### src/rtl/bcd_count_ctrl_pkg.sv
// Shared definitions for the BCD count controller.
//   state_t      - controller state encoding
//   BCD_MAX      - largest target a two-digit BCD counter can reach
//   bcd_digit_t  - one BCD digit
//   sat_bcd_max  - clamps a 7-bit binary target to BCD_MAX
package bcd_count_ctrl_pkg;

  localparam int BCD_MAX = 99;

  typedef logic [3:0] bcd_digit_t;

  typedef enum logic [1:0] {
    ST_IDLE  = 2'd0,
    ST_LOAD  = 2'd1,
    ST_COUNT = 2'd2,
    ST_DONE  = 2'd3
  } state_t;

  function automatic logic [6:0] sat_bcd_max(input logic [6:0] val);
    return (val > 7'(BCD_MAX)) ? 7'(BCD_MAX) : val;
  endfunction

endpackage

### src/rtl/bcd_count_ctrl_bin2bcd_7.sv
// Combinational 7-bit binary (0..99) to two-digit BCD conversion.
// Ports:
//   bin  in  7  binary value, expected range 0..99
//   tens out 4  BCD tens digit
//   ones out 4  BCD ones digit
// Values above 99 are not expected; the tens digit saturates at 9.
module bin2bcd_7
  import bcd_count_ctrl_pkg::*;
(
  input  logic [6:0] bin,
  output logic [3:0] tens,
  output logic [3:0] ones
);

  bcd_digit_t tens_v;

  // Threshold ladder instead of a divider: pick the largest multiple of
  // ten not exceeding bin, the remainder is the ones digit.
  always_comb begin
    tens_v = '0;
    for (int i = 1; i <= 9; i++) begin
      if (bin >= 7'(i * 10)) tens_v = 4'(i);
    end
  end

  assign tens = tens_v;
  assign ones = 4'(bin - 7'(10 * int'(tens_v)));

endmodule

### src/rtl/bcd_count_ctrl.sv
// Sequencer for an external two-digit BCD counter.
// Accepts a count target, loads it into the counter, runs the counter
// until its digits match the target, then holds the result briefly.
// A timer flags a sticky timeout if no match occurs in time.
//
// state    | meaning
// ---------+--------------------------------------------------------
// ST_IDLE  | ready for a request; counter held clear
// ST_LOAD  | one cycle with cnt_run=0 so the counter loads cnt_max
// ST_COUNT | counter running; watching digits and timer
// ST_DONE  | match seen; counter holds for HOLD_CYC cycles
//
// Ports:
//   clk        in   rising-edge clock
//   rst_n      in   asynchronous active-low reset
//   req_valid  in   new target presented
//   req_max    in 7 requested maximum count (binary, clamped to 99)
//   req_ready  out  request accepted when req_valid is high
//   abort      in   terminate the current run
//   digit_1    in 4 counter ones digit
//   digit_2    in 4 counter tens digit
//   cnt_run    out  counter run enable (0 clears/loads)
//   cnt_max    out 7 target to the counter
//   busy       out  high in LOAD, COUNT and DONE
//   done       out  one-cycle pulse on match
//   timeout    out  sticky timeout flag, cleared on next accept
module bcd_count_ctrl
  import bcd_count_ctrl_pkg::*;
#(
  parameter int TMO_CYC  = 127,
  parameter int HOLD_CYC = 4
) (
  input  logic       clk,
  input  logic       rst_n,
  input  logic       req_valid,
  input  logic [6:0] req_max,
  output logic       req_ready,
  input  logic       abort,
  input  logic [3:0] digit_1,
  input  logic [3:0] digit_2,
  output logic       cnt_run,
  output logic [6:0] cnt_max,
  output logic       busy,
  output logic       done,
  output logic       timeout
);

  localparam logic [7:0] TMO_LAST  = 8'(TMO_CYC - 1);
  localparam logic [7:0] HOLD_LAST = 8'(HOLD_CYC - 1);

  state_t     state, state_n;
  logic [7:0] timer, timer_n;
  logic [7:0] hold, hold_n;
  logic [6:0] tgt, tgt_n;
  bcd_digit_t tgt_tens, tgt_tens_n;
  bcd_digit_t tgt_ones, tgt_ones_n;
  logic       done_n, timeout_n;
  logic       req_ready_n, cnt_run_n, busy_n;

  logic [6:0] req_sat;
  bcd_digit_t req_tens, req_ones;
  logic       match;

  assign req_sat = sat_bcd_max(req_max);

  bin2bcd_7 u_bin2bcd (
    .bin  (req_sat),
    .tens (req_tens),
    .ones (req_ones)
  );

  // Non-BCD digits are excluded explicitly so a corrupted counter can
  // never produce a false match.
  assign match = (digit_1 <= 4'd9) && (digit_2 <= 4'd9) &&
                 (digit_2 == tgt_tens) && (digit_1 == tgt_ones);

  always_ff @(posedge clk or negedge rst_n) begin
    if (!rst_n) begin
      state     <= ST_IDLE;
      timer     <= '0;
      hold      <= '0;
      tgt       <= '0;
      tgt_tens  <= '0;
      tgt_ones  <= '0;
      done      <= 1'b0;
      timeout   <= 1'b0;
      req_ready <= 1'b1;
      cnt_run   <= 1'b0;
      busy      <= 1'b0;
    end else begin
      state     <= state_n;
      timer     <= timer_n;
      hold      <= hold_n;
      tgt       <= tgt_n;
      tgt_tens  <= tgt_tens_n;
      tgt_ones  <= tgt_ones_n;
      done      <= done_n;
      timeout   <= timeout_n;
      req_ready <= req_ready_n;
      cnt_run   <= cnt_run_n;
      busy      <= busy_n;
    end
  end

  assign cnt_max = tgt;

  always_comb begin
    state_n    = state;
    timer_n    = timer;
    hold_n     = hold;
    tgt_n      = tgt;
    tgt_tens_n = tgt_tens;
    tgt_ones_n = tgt_ones;
    done_n     = 1'b0;
    timeout_n  = timeout;

    case (state)
      ST_IDLE: begin
        timer_n = '0;
        if (req_valid) begin
          state_n    = ST_LOAD;
          tgt_n      = req_sat;
          tgt_tens_n = req_tens;
          tgt_ones_n = req_ones;
          timeout_n  = 1'b0;
        end
      end
      ST_LOAD: begin
        timer_n = '0;
        state_n = abort ? ST_IDLE : ST_COUNT;
      end
      ST_COUNT: begin
        // Priority: abort, then match, then timer expiry.
        if (abort) begin
          state_n = ST_IDLE;
        end else if (match) begin
          state_n = ST_DONE;
          done_n  = 1'b1;
          hold_n  = HOLD_LAST;
        end else if (timer == TMO_LAST) begin
          state_n   = ST_IDLE;
          timeout_n = 1'b1;
        end else begin
          timer_n = timer + 8'd1;
        end
      end
      ST_DONE: begin
        if (abort || hold == '0) begin
          state_n = ST_IDLE;
        end else begin
          hold_n = hold - 8'd1;
        end
      end
      default: state_n = ST_IDLE;
    endcase

    // Outputs are registered from the next state so they line up with it.
    req_ready_n = (state_n == ST_IDLE);
    cnt_run_n   = (state_n == ST_COUNT) || (state_n == ST_DONE);
    busy_n      = (state_n != ST_IDLE);
  end

endmodule
### config.mk
export PLATFORM = asap7
export DESIGN_NAME = bcd_count_ctrl
export DESIGN_NICKNAME = d
export VERILOG_FILES = /design/src/rtl/bcd_count_ctrl_pkg.sv /design/src/rtl/bcd_count_ctrl_bin2bcd_7.sv /design/src/rtl/bcd_count_ctrl.sv
export SDC_FILE = /design/constraint.sdc
export NUM_CORES = 1
export LEC_CHECK = 0
export ABC_CLOCK_PERIOD_IN_PS = 225
export BUFFER_PORTS_ARGS = -buffer_cell BUFx2_ASAP7_75t_R
export CORE_AREA = 1 1 11.3 11.5
export CORNER = BC
export CTS_BUF_LIST = BUFx2_ASAP7_75t_R
export CTS_CLUSTER_DIAMETER = 40
export DETAILED_ROUTE_END_ITERATION = 8
export DIE_AREA = 0 0 12.3 12.5
export GPL_ROUTABILITY_DRIVEN = 0
export PLACE_DENSITY = 0.57
export RECOVER_POWER = 50
export SKIP_LAST_GASP = 1
export SLEW_MARGIN = 20
export SYNTH_ARGS = -nofsm -noshare
export SYNTH_HDL_FRONTEND = slang
export SYNTH_SLANG_ARGS = --single-unit
export TNS_END_PERCENT = 30
### constraint.sdc
# times in ps, capacitances in fF
create_clock -name clk -period 225 [get_ports clk]
set_clock_uncertainty 20 [all_clocks]
set_input_delay 22.5 -clock clk [delete_from_list [all_inputs] [get_ports clk]]
set_output_delay 22.5 -clock clk [all_outputs]
set_load 2 [all_outputs]
==> flow_metrics.py, run 1 <==
metrics = {
    "status": {
        "status": "finished with violations",
        "violations": "negative setup slack",
    },
    "cts": {
        "cts_tree": "done",
        "clkTransAtPathRegs_ps": 27,
        "clock-sinks": 36,
        "insertion_delay_ps": 39,
        "htree_levels": 2,
        "cts_buffers": 5,
        "cts_buffer_depth": 2,
        "clk_root_buffer_cell": "BUFx2",
    },
    "sta": {
        "final.min_clock_period_ps": 230,
        "maxSlewHeadroom_pct": 71.6,
        "max_freq_mhz": 4350,
        "finalHoldViolCount": 0,
        "fin_tns_setup_ps": -21.9,
        "worst_slew_pin_slew_ps": 90.9,
        "setup_viol": 8,
        "rsz0062_at_grt": "true",
        "finalCritPeriodShare_pct": 102,
        "setup_ws_ps": -5.11,
        "drv_slew": 0,
    },
    "setup_path": {
        "crit_chain": "AO22x1, AO221x1, OR5x2, OA211x2, NAND2x1, AND3x2",
        "required_ps": 232,
        "max_stage_delay_ps": 45,
        "cp_max_fo": 6,
        "crit_arrival_ps": 237,
        "startpoint_type": "flip-flop",
        "path_buf_inv": 0,
        "critPathKind": "reg -> reg",
        "critPathTopFamily": "compound AO/OA/AOI/OAI gates",
        "critPathCaptureType": "flip-flop",
        "slowest_stage": "DFFASRHQNx1",
    },
    "synthesis": {
        "ys_seq_elements": 36,
        "synth_most_common_cell": "INVx1",
        "synth_common_cells": "INVx1 (40), DFFASRHQNx1 (36), AO21x1 (29)",
        "syn-cell-area_um2": 32.7,
        "ys.flop_type": "DFFASRHQNx1",
        "yosysTopAreaCellShare_pct": 41.7,
        "yosysSeqAreaShare_pct": 41.7,
        "ys_types": 39,
        "ys_async_sr_fraction_pct": 100,
        "syn_area_per_cell_um2": 0.135,
        "yosys-top-cells-area": "DFFASRHQNx1 (42%), AO21x1 (7.8%), INVx1 (5.3%), OA21x2 (4.1%), OR3x1 (3.7%)",
        "ys_warn_count": 1,
        "synthCells": 243,
        "synth_largest_area_cell": "DFFASRHQNx1",
    },
    "drt": {
        "drtIter0Drc": 66,
        "detail_route.wirelength_um": 632,
        "drc_errors": 0,
        "wire_per_inst_um": 1.44,
        "drtPass1Iterations": 2,
        "viasPerCell": 5.73,
        "ant_nets": 0,
        "num_vias": 2523,
    },
    "place": {
        "hpwl_um": 497,
        "io_buffers": 30,
        "dp_cells": 415,
    },
    "cells_and_area": {
        "multi_input_area_um2": 16.4,
        "nFillCells": 549,
        "antennaDiodeCount": 0,
        "layout-drive-gt1-share_pct": 38.7,
        "layout.cells.non_filler": 440,
        "area_growth_pct": 32.5,
        "final_nets": 383,
        "final-seq-area_um2": 13.6,
    },
    "floorplan": {
        "placement_rows": 38,
        "initial_core_util_pct": 31.1,
        "die_y_um": 12.5,
        "pin_count": 31,
        "die_area_um2": 154,
        "core_area_um2": 105,
        "die_w_um": 12.3,
    },
    "flow_run": {
        "cap_violations": 0,
    },
    "power_and_ir_drop": {
        "switching_share_pct": 37.8,
        "peakVddDrop_mv": 4.44,
        "power_frac_comb_pct": 45.8,
        "p_leak_nw": 22.6,
        "p_int_mw": 0.481,
        "power.net_switching_mw": 0.293,
        "powerDensity_nw_per_um2": 17900,
        "pwr-share-clk_pct": 16.2,
        "seqPwrFrac_pct": 38.0,
    },
    "worst_hold_path": {
        "min-delay-path-class": "in -> reg",
    },
    "grt": {
        "grt_max_degree": 26,
        "grt_pass1_wl_mm": 1.06,
        "grt_usage_pct": 5.33,
        "globalRoute.totalOverflow": 0,
        "grt_pass1_vias": 2396,
    },
}
[registers in the layout, indices dropped and copies added (netlist names)]
register,count
req_ready,1
state,2
timeout,1
timer,8
hold,8
done,1
busy,1
tgt_ones,3
cnt_max,7
tgt_tens,4
[stage by stage]
step / util, % / hold WS, ps / power, mW / cell area [µm²] / setup slack, ps
floorplan: - / -23.3 / 0.539 / 34.2 / -24.6
finish: 41.2 / 2.60 / 0.774 / 43.3 / -5.11
detailed placement: 39.4 / 17.4 / 0.651 / 41.5 / -11.2
global route: 41.2 / 0.693 / 0.807 / 43.3 / -8.92
global placement: 39.4 / 16.7 / 0.649 / 41.5 / -8.89
CTS: 41.1 / 0.0678 / 0.782 / 43.3 / -6.55
[routing by layer]
layer	GRT usage, %	wire length (µm)	vias to the layer above
M3	11.2	321	87
M2	11.5	252	1391
M1	-	-	1021
M7	0	0	-
M6	0	0	0
M5	1.40	20	0
M4	1.78	37	24
[what timing repair did]
action / in CTS / in global routing
hold buffers: 15 / 1
endpoints found under the hold margin: 33 / 1
cloned: 1 / 0
setup buffers: 0 / 0
pin swaps: 2 / 2
setup endpoints to repair: 14 / 15
resized for setup: 1 / 0
[placed cells by master (no fill, tap or decap), types with 2 or more instances in the layout]
| cell | synthesis | final |
|---|---|---|
| NOR2x1 | 11 | 11 |
| NAND2x1 | 13 | 13 |
| AND3x1 | 12 | 12 |
| INVx1 | 40 | 40 |
| OAI21x1 | 5 | 5 |
| AO22x1 | 2 | 2 |
| OR4x1 | 4 | 4 |
| OA21x2 | 13 | 13 |
| AND4x1 | 2 | 2 |
| BUFx2 | 9 | 52 |
| INVx2 | 1 | 2 |
| DFFASRHQNx1 | 36 | 36 |
| AND2x2 | 7 | 7 |
| OR2x2 | 3 | 3 |
| OA211x2 | 3 | 4 |
| BUFx3 | 1 | 40 |
| AO21x1 | 29 | 29 |
| OR3x1 | 14 | 14 |
| TIEHIx1 | 1 | 36 |
| AOI21x1 | 10 | 10 |
| XNOR2x2 | 6 | 6 |
| AND3x2 | 3 | 3 |
[tightest hold or removal path, delay by kind of cell]
kind / cells / cell delay, ps
AO/OA/AOI/OAI: 1 / 13
buffers and inverters: 2 / 31
AND/OR/NAND/NOR: 1 / 11
[logic make-up (layout without fill, tap and decap cells)]
family                     after synthesis  in the layout  synth area share [%]
and+or+nand+nor                         74             74                  21.6
AOI/OAI and AO/OA                       71             72                  23.8
DFF                                     36             36                  41.7
buffers and inverters                   52            137                  8.25
xor gates and xnor gates                 7              7                  3.48
adders and majority gates                2              2                  1.03
other                                    1             36                 0.134
[final timing paths]
check / depth (start not counted) / endpoint / slack, ps / from
worst max-delay path: 6 / timer[4]$_DFFE_PN0P_ / -5 / tgt_tens[2]$_DFFE_PN0P_
min in group asynchronous: 5 / timer[7]$_DFFE_PN0P_ / 7 / rst_n
max in group asynchronous: 5 / req_ready$_DFF_PN1_ / 120 / rst_n
worst min-delay path: 4 / cnt_max[2]$_DFFE_PN0P_ / 3 / req_max[2]
worst max register to register: 6 / timer[4]$_DFFE_PN0P_ / -5 / tgt_tens[2]$_DFFE_PN0P_
worst min register to register: 2 / cnt_max[5]$_DFFE_PN0P_ / 28 / cnt_max[5]$_DFFE_PN0P_
[layout make-up]
class | instances | share of cell area (%)
Clock buffer | 5 | 0.841
Clock inverter | 3 | 0.505
Inverter | 41 | 4.17
Multi-Input combinational cell | 155 | 37.9
Sequential cell | 36 | 31.5
Tap cell | 76 | 5.11
Tie cell | 36 | 3.63
Timing Repair Buffer | 88 | 16.3
[power by group through the flow]
stage / clock (mW) / sequential, mW / combinational (mW)
5_1_grt: 0.135 / 0.298 / 0.373
4_1_cts: 0.130 / 0.295 / 0.357
3_5_place_dp: 0 / 0.301 / 0.350
6_report: 0.125 / 0.294 / 0.355
3_3_place_gp: 0 / 0.301 / 0.348
2_1_floorplan: 0 / 0.312 / 0.227
(Power assumes the default switching activity.)
==> inputs of run 2 (changes only) <==
CORE_AREA = 1 1 12.6 12.8   (was 1 1 11.3 11.5)
DIE_AREA = 0 0 13.6 13.8   (was 0 0 12.3 12.5)
PLACE_DENSITY = 0.49   (was 0.57)
==> run 2 against run 1 <==
Net effect: non-clock buffer count fell by 4; count of clock-buffer cells in the layout rose by 1; final cell count grew 1.1%; the run still ends with negative setup slack unresolved; sequential share of layout area increased by 0.13 points; register-to-register slack worse by 2 ps; combinational power is essentially flat; global-route usage fell by 0.73 points; first-iteration DRC count down 30%; die area up 22%; critical path type unchanged; maximum frequency is 0.73% lower; critical endpoint is now timer[3]$_DFFE_PN0P_.
==> flow_metrics.py, run 2 (synthesized netlist as in run 1, its figures left out) <==
metrics = {
    "drt": {
        "ant_nets": 0,
        "num_vias": 2489,
        "drtIter0Drc": 46,
        "drc_errors": 0,
        "wire_per_inst_um": 1.50,
        "detail_route.wirelength_um": 667,
        "viasPerCell": 5.59,
        "drtPass1Iterations": 2,
    },
    "setup_path": {
        "max_stage_delay_ps": 45,
        "critPathTopFamily": "compound AO/OA/AOI/OAI gates",
        "crit_chain": "AO22x1, AO221x1, OR5x2, OA211x2, NAND2x1, AND3x2",
        "startpoint_type": "flip-flop",
        "cp_max_fo": 6,
        "critPathCaptureType": "flip-flop",
        "critPathKind": "reg -> reg",
        "path_buf_inv": 0,
        "rr_startpoint": "tgt_ones[1]$_DFFE_PN0P_",
        "slowest_stage": "DFFASRHQNx1",
        "startpoint": "tgt_ones[1]$_DFFE_PN0P_",
        "crit_arrival_ps": 239,
        "required_ps": 232,
    },
    "status": {
        "status": "finished with violations",
        "violations": "negative setup slack",
    },
    "cells_and_area": {
        "layout-drive-gt1-share_pct": 37.9,
        "final_common_cell": "BUFx2",
        "area_growth_pct": 32.0,
        "layout.cells.non_filler": 445,
        "layout_common_cells": "BUFx2 (51), INVx1 (40), BUFx3 (39)",
        "final_nets": 379,
        "antennaDiodeCount": 0,
    },
    "floorplan": {
        "die_w_um": 13.6,
        "initial_core_util_pct": 24.4,
        "pin_count": 31,
        "die_area_um2": 188,
        "placement_rows": 43,
        "die_y_um": 13.8,
        "core_area_um2": 134,
    },
    "power_and_ir_drop": {
        "power_frac_comb_pct": 46.0,
        "switching_share_pct": 37.2,
        "p_leak_nw": 22.1,
        "peakVddDrop_mv": 2.56,
        "power.net_switching_mw": 0.285,
        "powerDensity_nw_per_um2": 17700,
        "p_int_mw": 0.480,
        "seqPwrFrac_pct": 38.6,
        "pwr-share-clk_pct": 15.3,
    },
    "sta": {
        "setup_viol": 12,
        "finalHoldViolCount": 0,
        "finalCritPeriodShare_pct": 103,
        "max_freq_mhz": 4310,
        "worst_slew_pin_slew_ps": 81.1,
        "holdWs_ps": 3.56,
        "setup_ws_ps": -6.80,
        "drv_slew": 0,
        "maxSlewHeadroom_pct": 74.7,
        "rsz0062_at_grt": "true",
        "final.min_clock_period_ps": 232,
    },
    "cts": {
        "clkTransAtPathRegs_ps": 25,
        "htree_levels": 2,
        "clock-sinks": 36,
        "clk_root_buffer_cell": "BUFx2",
        "cts_tree": "done",
        "insertion_delay_ps": 39,
        "cts_buffer_depth": 2,
        "cts_buffers": 5,
    },
    "grt": {
        "globalRoute.totalOverflow": 0,
        "grt_pass1_wl_mm": 1.09,
        "grt_usage_pct": 4.60,
        "grt_pass1_vias": 2396,
        "grt_max_degree": 22,
    },
    "worst_hold_path": {
        "min_from": "digit_1[2]",
        "min-delay-path-class": "in -> reg",
    },
    "place": {
        "hpwl_um": 506,
        "dp_cells": 420,
        "io_buffers": 30,
    },
    "flow_run": {
        "cap_violations": 0,
    },
}
run 2: cell count changes in the layout (fill, tap and decap cells not counted):
cell	delta
BUFx2	-1
INVx3	-1
BUFx3	-1
BUFx6f	-1
INVx4	-1
run 2: stage by stage:
| stage | total power [mW] | util (%) | instance area (µm²) | worst slack (ps) | TNS [ps] |
|---|---|---|---|---|---|
| after floorplan | 0.539 | - | 34.2 | -24.6 | -191 |
| after global placement | 0.646 | 30.8 | 41.3 | -10.0 | -55.6 |
| after detailed placement | 0.648 | 30.8 | 41.3 | -12.6 | -81.2 |
| after CTS | 0.772 | 32.1 | 43.1 | -7.77 | -56.8 |
| after global routing | 0.797 | 32.2 | 43.2 | -11.1 | -119 |
| final | 0.765 | 32.2 | 43.2 | -6.80 | -50.5 |
run 2: path summary, 6_finish.rpt:
check | slack [ps] | endpoint | cells after the start
max in group asynchronous | 125 | req_ready$_DFF_PN1_ | 5
worst max-delay path | -7 | timer[3]$_DFFE_PN0P_ | 6
min in group asynchronous | 14 | timeout$_DFFE_PN0P_ | 5
worst max register to register | -7 | timer[3]$_DFFE_PN0P_ | 6
worst min-delay path | 4 | done$_DFF_PN0_ | 5
worst min register to register | 27 | hold[7]$_DFFE_PN0P_ | 2
run 2: power by group through the flow:
stage / logic [mW] / clock network, mW / registers [mW]
5_1_grt: 0.371 / 0.127 / 0.299
2_1_floorplan: 0.227 / 0 / 0.312
3_3_place_gp: 0.344 / 0 / 0.302
3_5_place_dp: 0.346 / 0 / 0.302
6_report: 0.352 / 0.117 / 0.295
4_1_cts: 0.356 / 0.121 / 0.296
run 2: layer usage:
metal  routed length (µm)  vias to the layer above  GRT usage (%)
M7                      0                        -              0
M6                      0                        0              0
M5                     18                        0           1.38
M4                     32                       24           1.45
M3                    342                       68           9.50
M2                    273                     1384           10.1
M1                      -                     1013              -
run 2: cell type report:
| type | instances | area [µm²] |
|---|---|---|
| clock buffers | 6 | 0.437 |
| tie cells | 36 | 1.57 |
| repair buffers | 84 | 6.69 |
| fillers | 657 | 91.0 |
| multi-input cells | 155 | 16.4 |
| clock inverters | 1 | 0.0583 |
| inverters | 41 | 1.81 |
| well taps | 86 | 2.51 |
| flip-flops and latches | 36 | 13.6 |
run 2: worst register-to-register path: stages, from the launching register on:
cell and delay [ps]:
DFFASRHQNx1 45, AO22x1 21, AO221x1 24, OR5x2 43, OA211x2 35, NAND2x1 11, AND3x2 20
run 2: timing repair:
| action | in CTS | in global routing |
|---|---|---|
| hold endpoints to repair | 28 | 1 |
| endpoints found under the setup margin | 13 | 13 |
| setup buffers | 2 | 1 |
| gates cloned | 1 | 0 |
| hold buffers | 13 | 1 |
| pin swaps | 2 | 2 |
| resized for setup | 1 | 0 |
==> inputs of run 3 (changes only) <==
ABC_CLOCK_PERIOD_IN_PS = 198   (was 225)
clock period = 198 ps   (was 225 ps; I/O delays follow)
==> run 3 against run 2 <==
Net effect: the run still ends with negative setup slack unresolved; worst setup slack got worse by 25 ps; first-iteration DRC count shrank 35%; critical path depth increased by 2; utilization rose by 2.0 points; design area grew 6.2%; sequential power rose by 13%; flip-flop and latch count stayed put; largest cell class unchanged; count of clock-buffer cells in the layout did not move.
==> flow_metrics.py, run 3 (synthesized netlist as in run 1, its figures left out) <==
metrics = {
    "status": {
        "status": "finished with violations",
        "violations": "negative setup slack",
    },
    "sta": {
        "max_freq_mhz": 4350,
        "maxSlewHeadroom_pct": 73.3,
        "final.min_clock_period_ps": 230,
        "rsz0062_at_grt": "true",
        "drv_slew": 0,
        "finalHoldViolCount": 0,
        "finalCritPeriodShare_pct": 116,
        "worst_slew_pin_slew_ps": 85.6,
        "setup_viol": 20,
        "setup_ws_ps": -31.9,
    },
    "cells_and_area": {
        "layout-drive-gt1-share_pct": 42.5,
        "final_common_cell": "BUFx3",
        "antennaDiodeCount": 0,
        "area_growth_pct": 40.3,
        "nFillCells": 691,
        "fin_area_um2": 45.9,
        "final_nets": 408,
        "layout_common_cells": "BUFx3 (64), BUFx2 (52), INVx1 (40)",
    },
    "drt": {
        "drc_errors": 0,
        "detail_route.wirelength_um": 687,
        "ant_nets": 0,
        "drtPass1Iterations": 3,
        "viasPerCell": 5.40,
        "num_vias": 2560,
        "drtIter0Drc": 30,
        "wire_per_inst_um": 1.45,
    },
    "floorplan": {
        "pin_count": 31,
        "die_y_um": 13.8,
        "die_w_um": 13.6,
        "die_area_um2": 188,
        "core_area_um2": 134,
        "placement_rows": 43,
        "initial_core_util_pct": 24.4,
    },
    "power_and_ir_drop": {
        "power_frac_comb_pct": 48.4,
        "switching_share_pct": 36.4,
        "finalPower_mw": 0.899,
        "power.net_switching_mw": 0.327,
        "powerDensity_nw_per_um2": 19600,
        "peakVddDrop_mv": 3.43,
        "p_leak_nw": 24.8,
        "pwr-share-clk_pct": 14.6,
        "p_int_mw": 0.572,
        "seqPwrFrac_pct": 37.0,
    },
    "cts": {
        "insertion_delay_ps": 38,
        "clock-sinks": 36,
        "htree_levels": 2,
        "cts_tree": "done",
        "cts_buffer_depth": 2,
        "clkTransAtPathRegs_ps": 24,
        "clk_root_buffer_cell": "BUFx2",
        "cts_buffers": 5,
    },
    "worst_hold_path": {
        "min_from": "req_max[1]",
        "min-delay-path-class": "in -> reg",
    },
    "setup_path": {
        "critPathKind": "reg -> reg",
        "cp_max_fo": 6,
        "crit_arrival_ps": 246,
        "critPathCaptureType": "flip-flop",
        "startpoint_type": "flip-flop",
        "rr_startpoint": "tgt_ones[1]$_DFFE_PN0P_",
        "startpoint": "tgt_ones[1]$_DFFE_PN0P_",
        "required_ps": 214,
    },
    "flow_run": {
        "cap_violations": 0,
    },
    "grt": {
        "grt_pass1_vias": 2560,
        "grt_max_degree": 24,
        "grt_usage_pct": 4.79,
        "grt_pass1_wl_mm": 1.14,
        "globalRoute.totalOverflow": 0,
    },
    "place": {
        "hpwl_um": 526,
        "io_buffers": 30,
        "place_area_um2": 43.9,
    },
}
==> run 3: repair_timing <==
item / in CTS / in global routing
setup buffers: 2 / 1
endpoints found under the setup margin: 20 / 21
hold buffers: 14 / 1
endpoints found under the hold margin: 30 / 1
pin swaps: 6 / 4
gates resized for setup: 1 / 0
cloned: 1 / 0
==> run 3: worst paths after layout <==
check | endpoint | slack [ps] | cells after the start
worst min-delay path | cnt_max[1]$_DFFE_PN0P_ | 3 | 4
worst max-delay path | timer[1]$_DFFE_PN0P_ | -32 | 8
min in group asynchronous | tgt_tens[3]$_DFFE_PN0P_ | 12 | 5
max in group asynchronous | req_ready$_DFF_PN1_ | 93 | 5
worst max register to register | timer[1]$_DFFE_PN0P_ | -32 | 8
worst min register to register | hold[7]$_DFFE_PN0P_ | 27 | 2
==> run 3: power by group through the flow <==
stage	clock network [mW]	logic, mW	registers, mW
detailed placement	0	0.427	0.340
CTS	0.136	0.438	0.333
global placement	0	0.426	0.340
finish	0.131	0.435	0.332
global route	0.146	0.459	0.336
floorplan	0	0.257	0.355
==> run 3: cell type report <==
cell class / instances / area (µm²) / share of cell area, %
clock inverters: 1 / 0.0583 / 0.127
tie cells: 36 / 1.57 / 3.43
well taps: 86 / 2.51 / 5.47
flip-flops and latches: 36 / 13.6 / 29.8
clock buffers: 6 / 0.437 / 0.954
repair buffers: 113 / 9.39 / 20.5
inverters: 41 / 1.81 / 3.94
multi-input cells: 155 / 16.4 / 35.9
==> run 3: worst max-delay path, cell delays in order (launching register included) <==
cell and delay [ps]:
DFFASRHQNx1 45, AO22x1 21, AO221x1 23, OR5x2 41
BUFx3 18, OAI21x1 10, BUFx3 17, OAI21x1 7
OA211x2 25
==> run 3: routing by layer <==
layer	GRT usage, %	up-vias	routed length, µm
M1	-	1070	-
M3	9.89	83	352
M6	0	0	0
M5	1.23	0	16
M7	0	-	0
M2	10.5	1383	279
M4	1.77	24	38
==> run 3: metrics by stage <==
stage / util, % / setup TNS, ps / worst slack [ps] / hold WS, ps / instances
2_1_floorplan: - / -753 / -51.6 / -26.0 / 278
3_3_place_gp: 32.7 / -514 / -37.3 / 13.0 / 448
3_5_place_dp: 32.7 / -524 / -38.4 / 13.3 / 448
4_1_cts: 34.1 / -487 / -31.4 / 0.193 / 472
5_1_grt: 34.2 / -602 / -37.7 / 0.729 / 474
6_report: 34.2 / -483 / -31.9 / 2.83 / 474
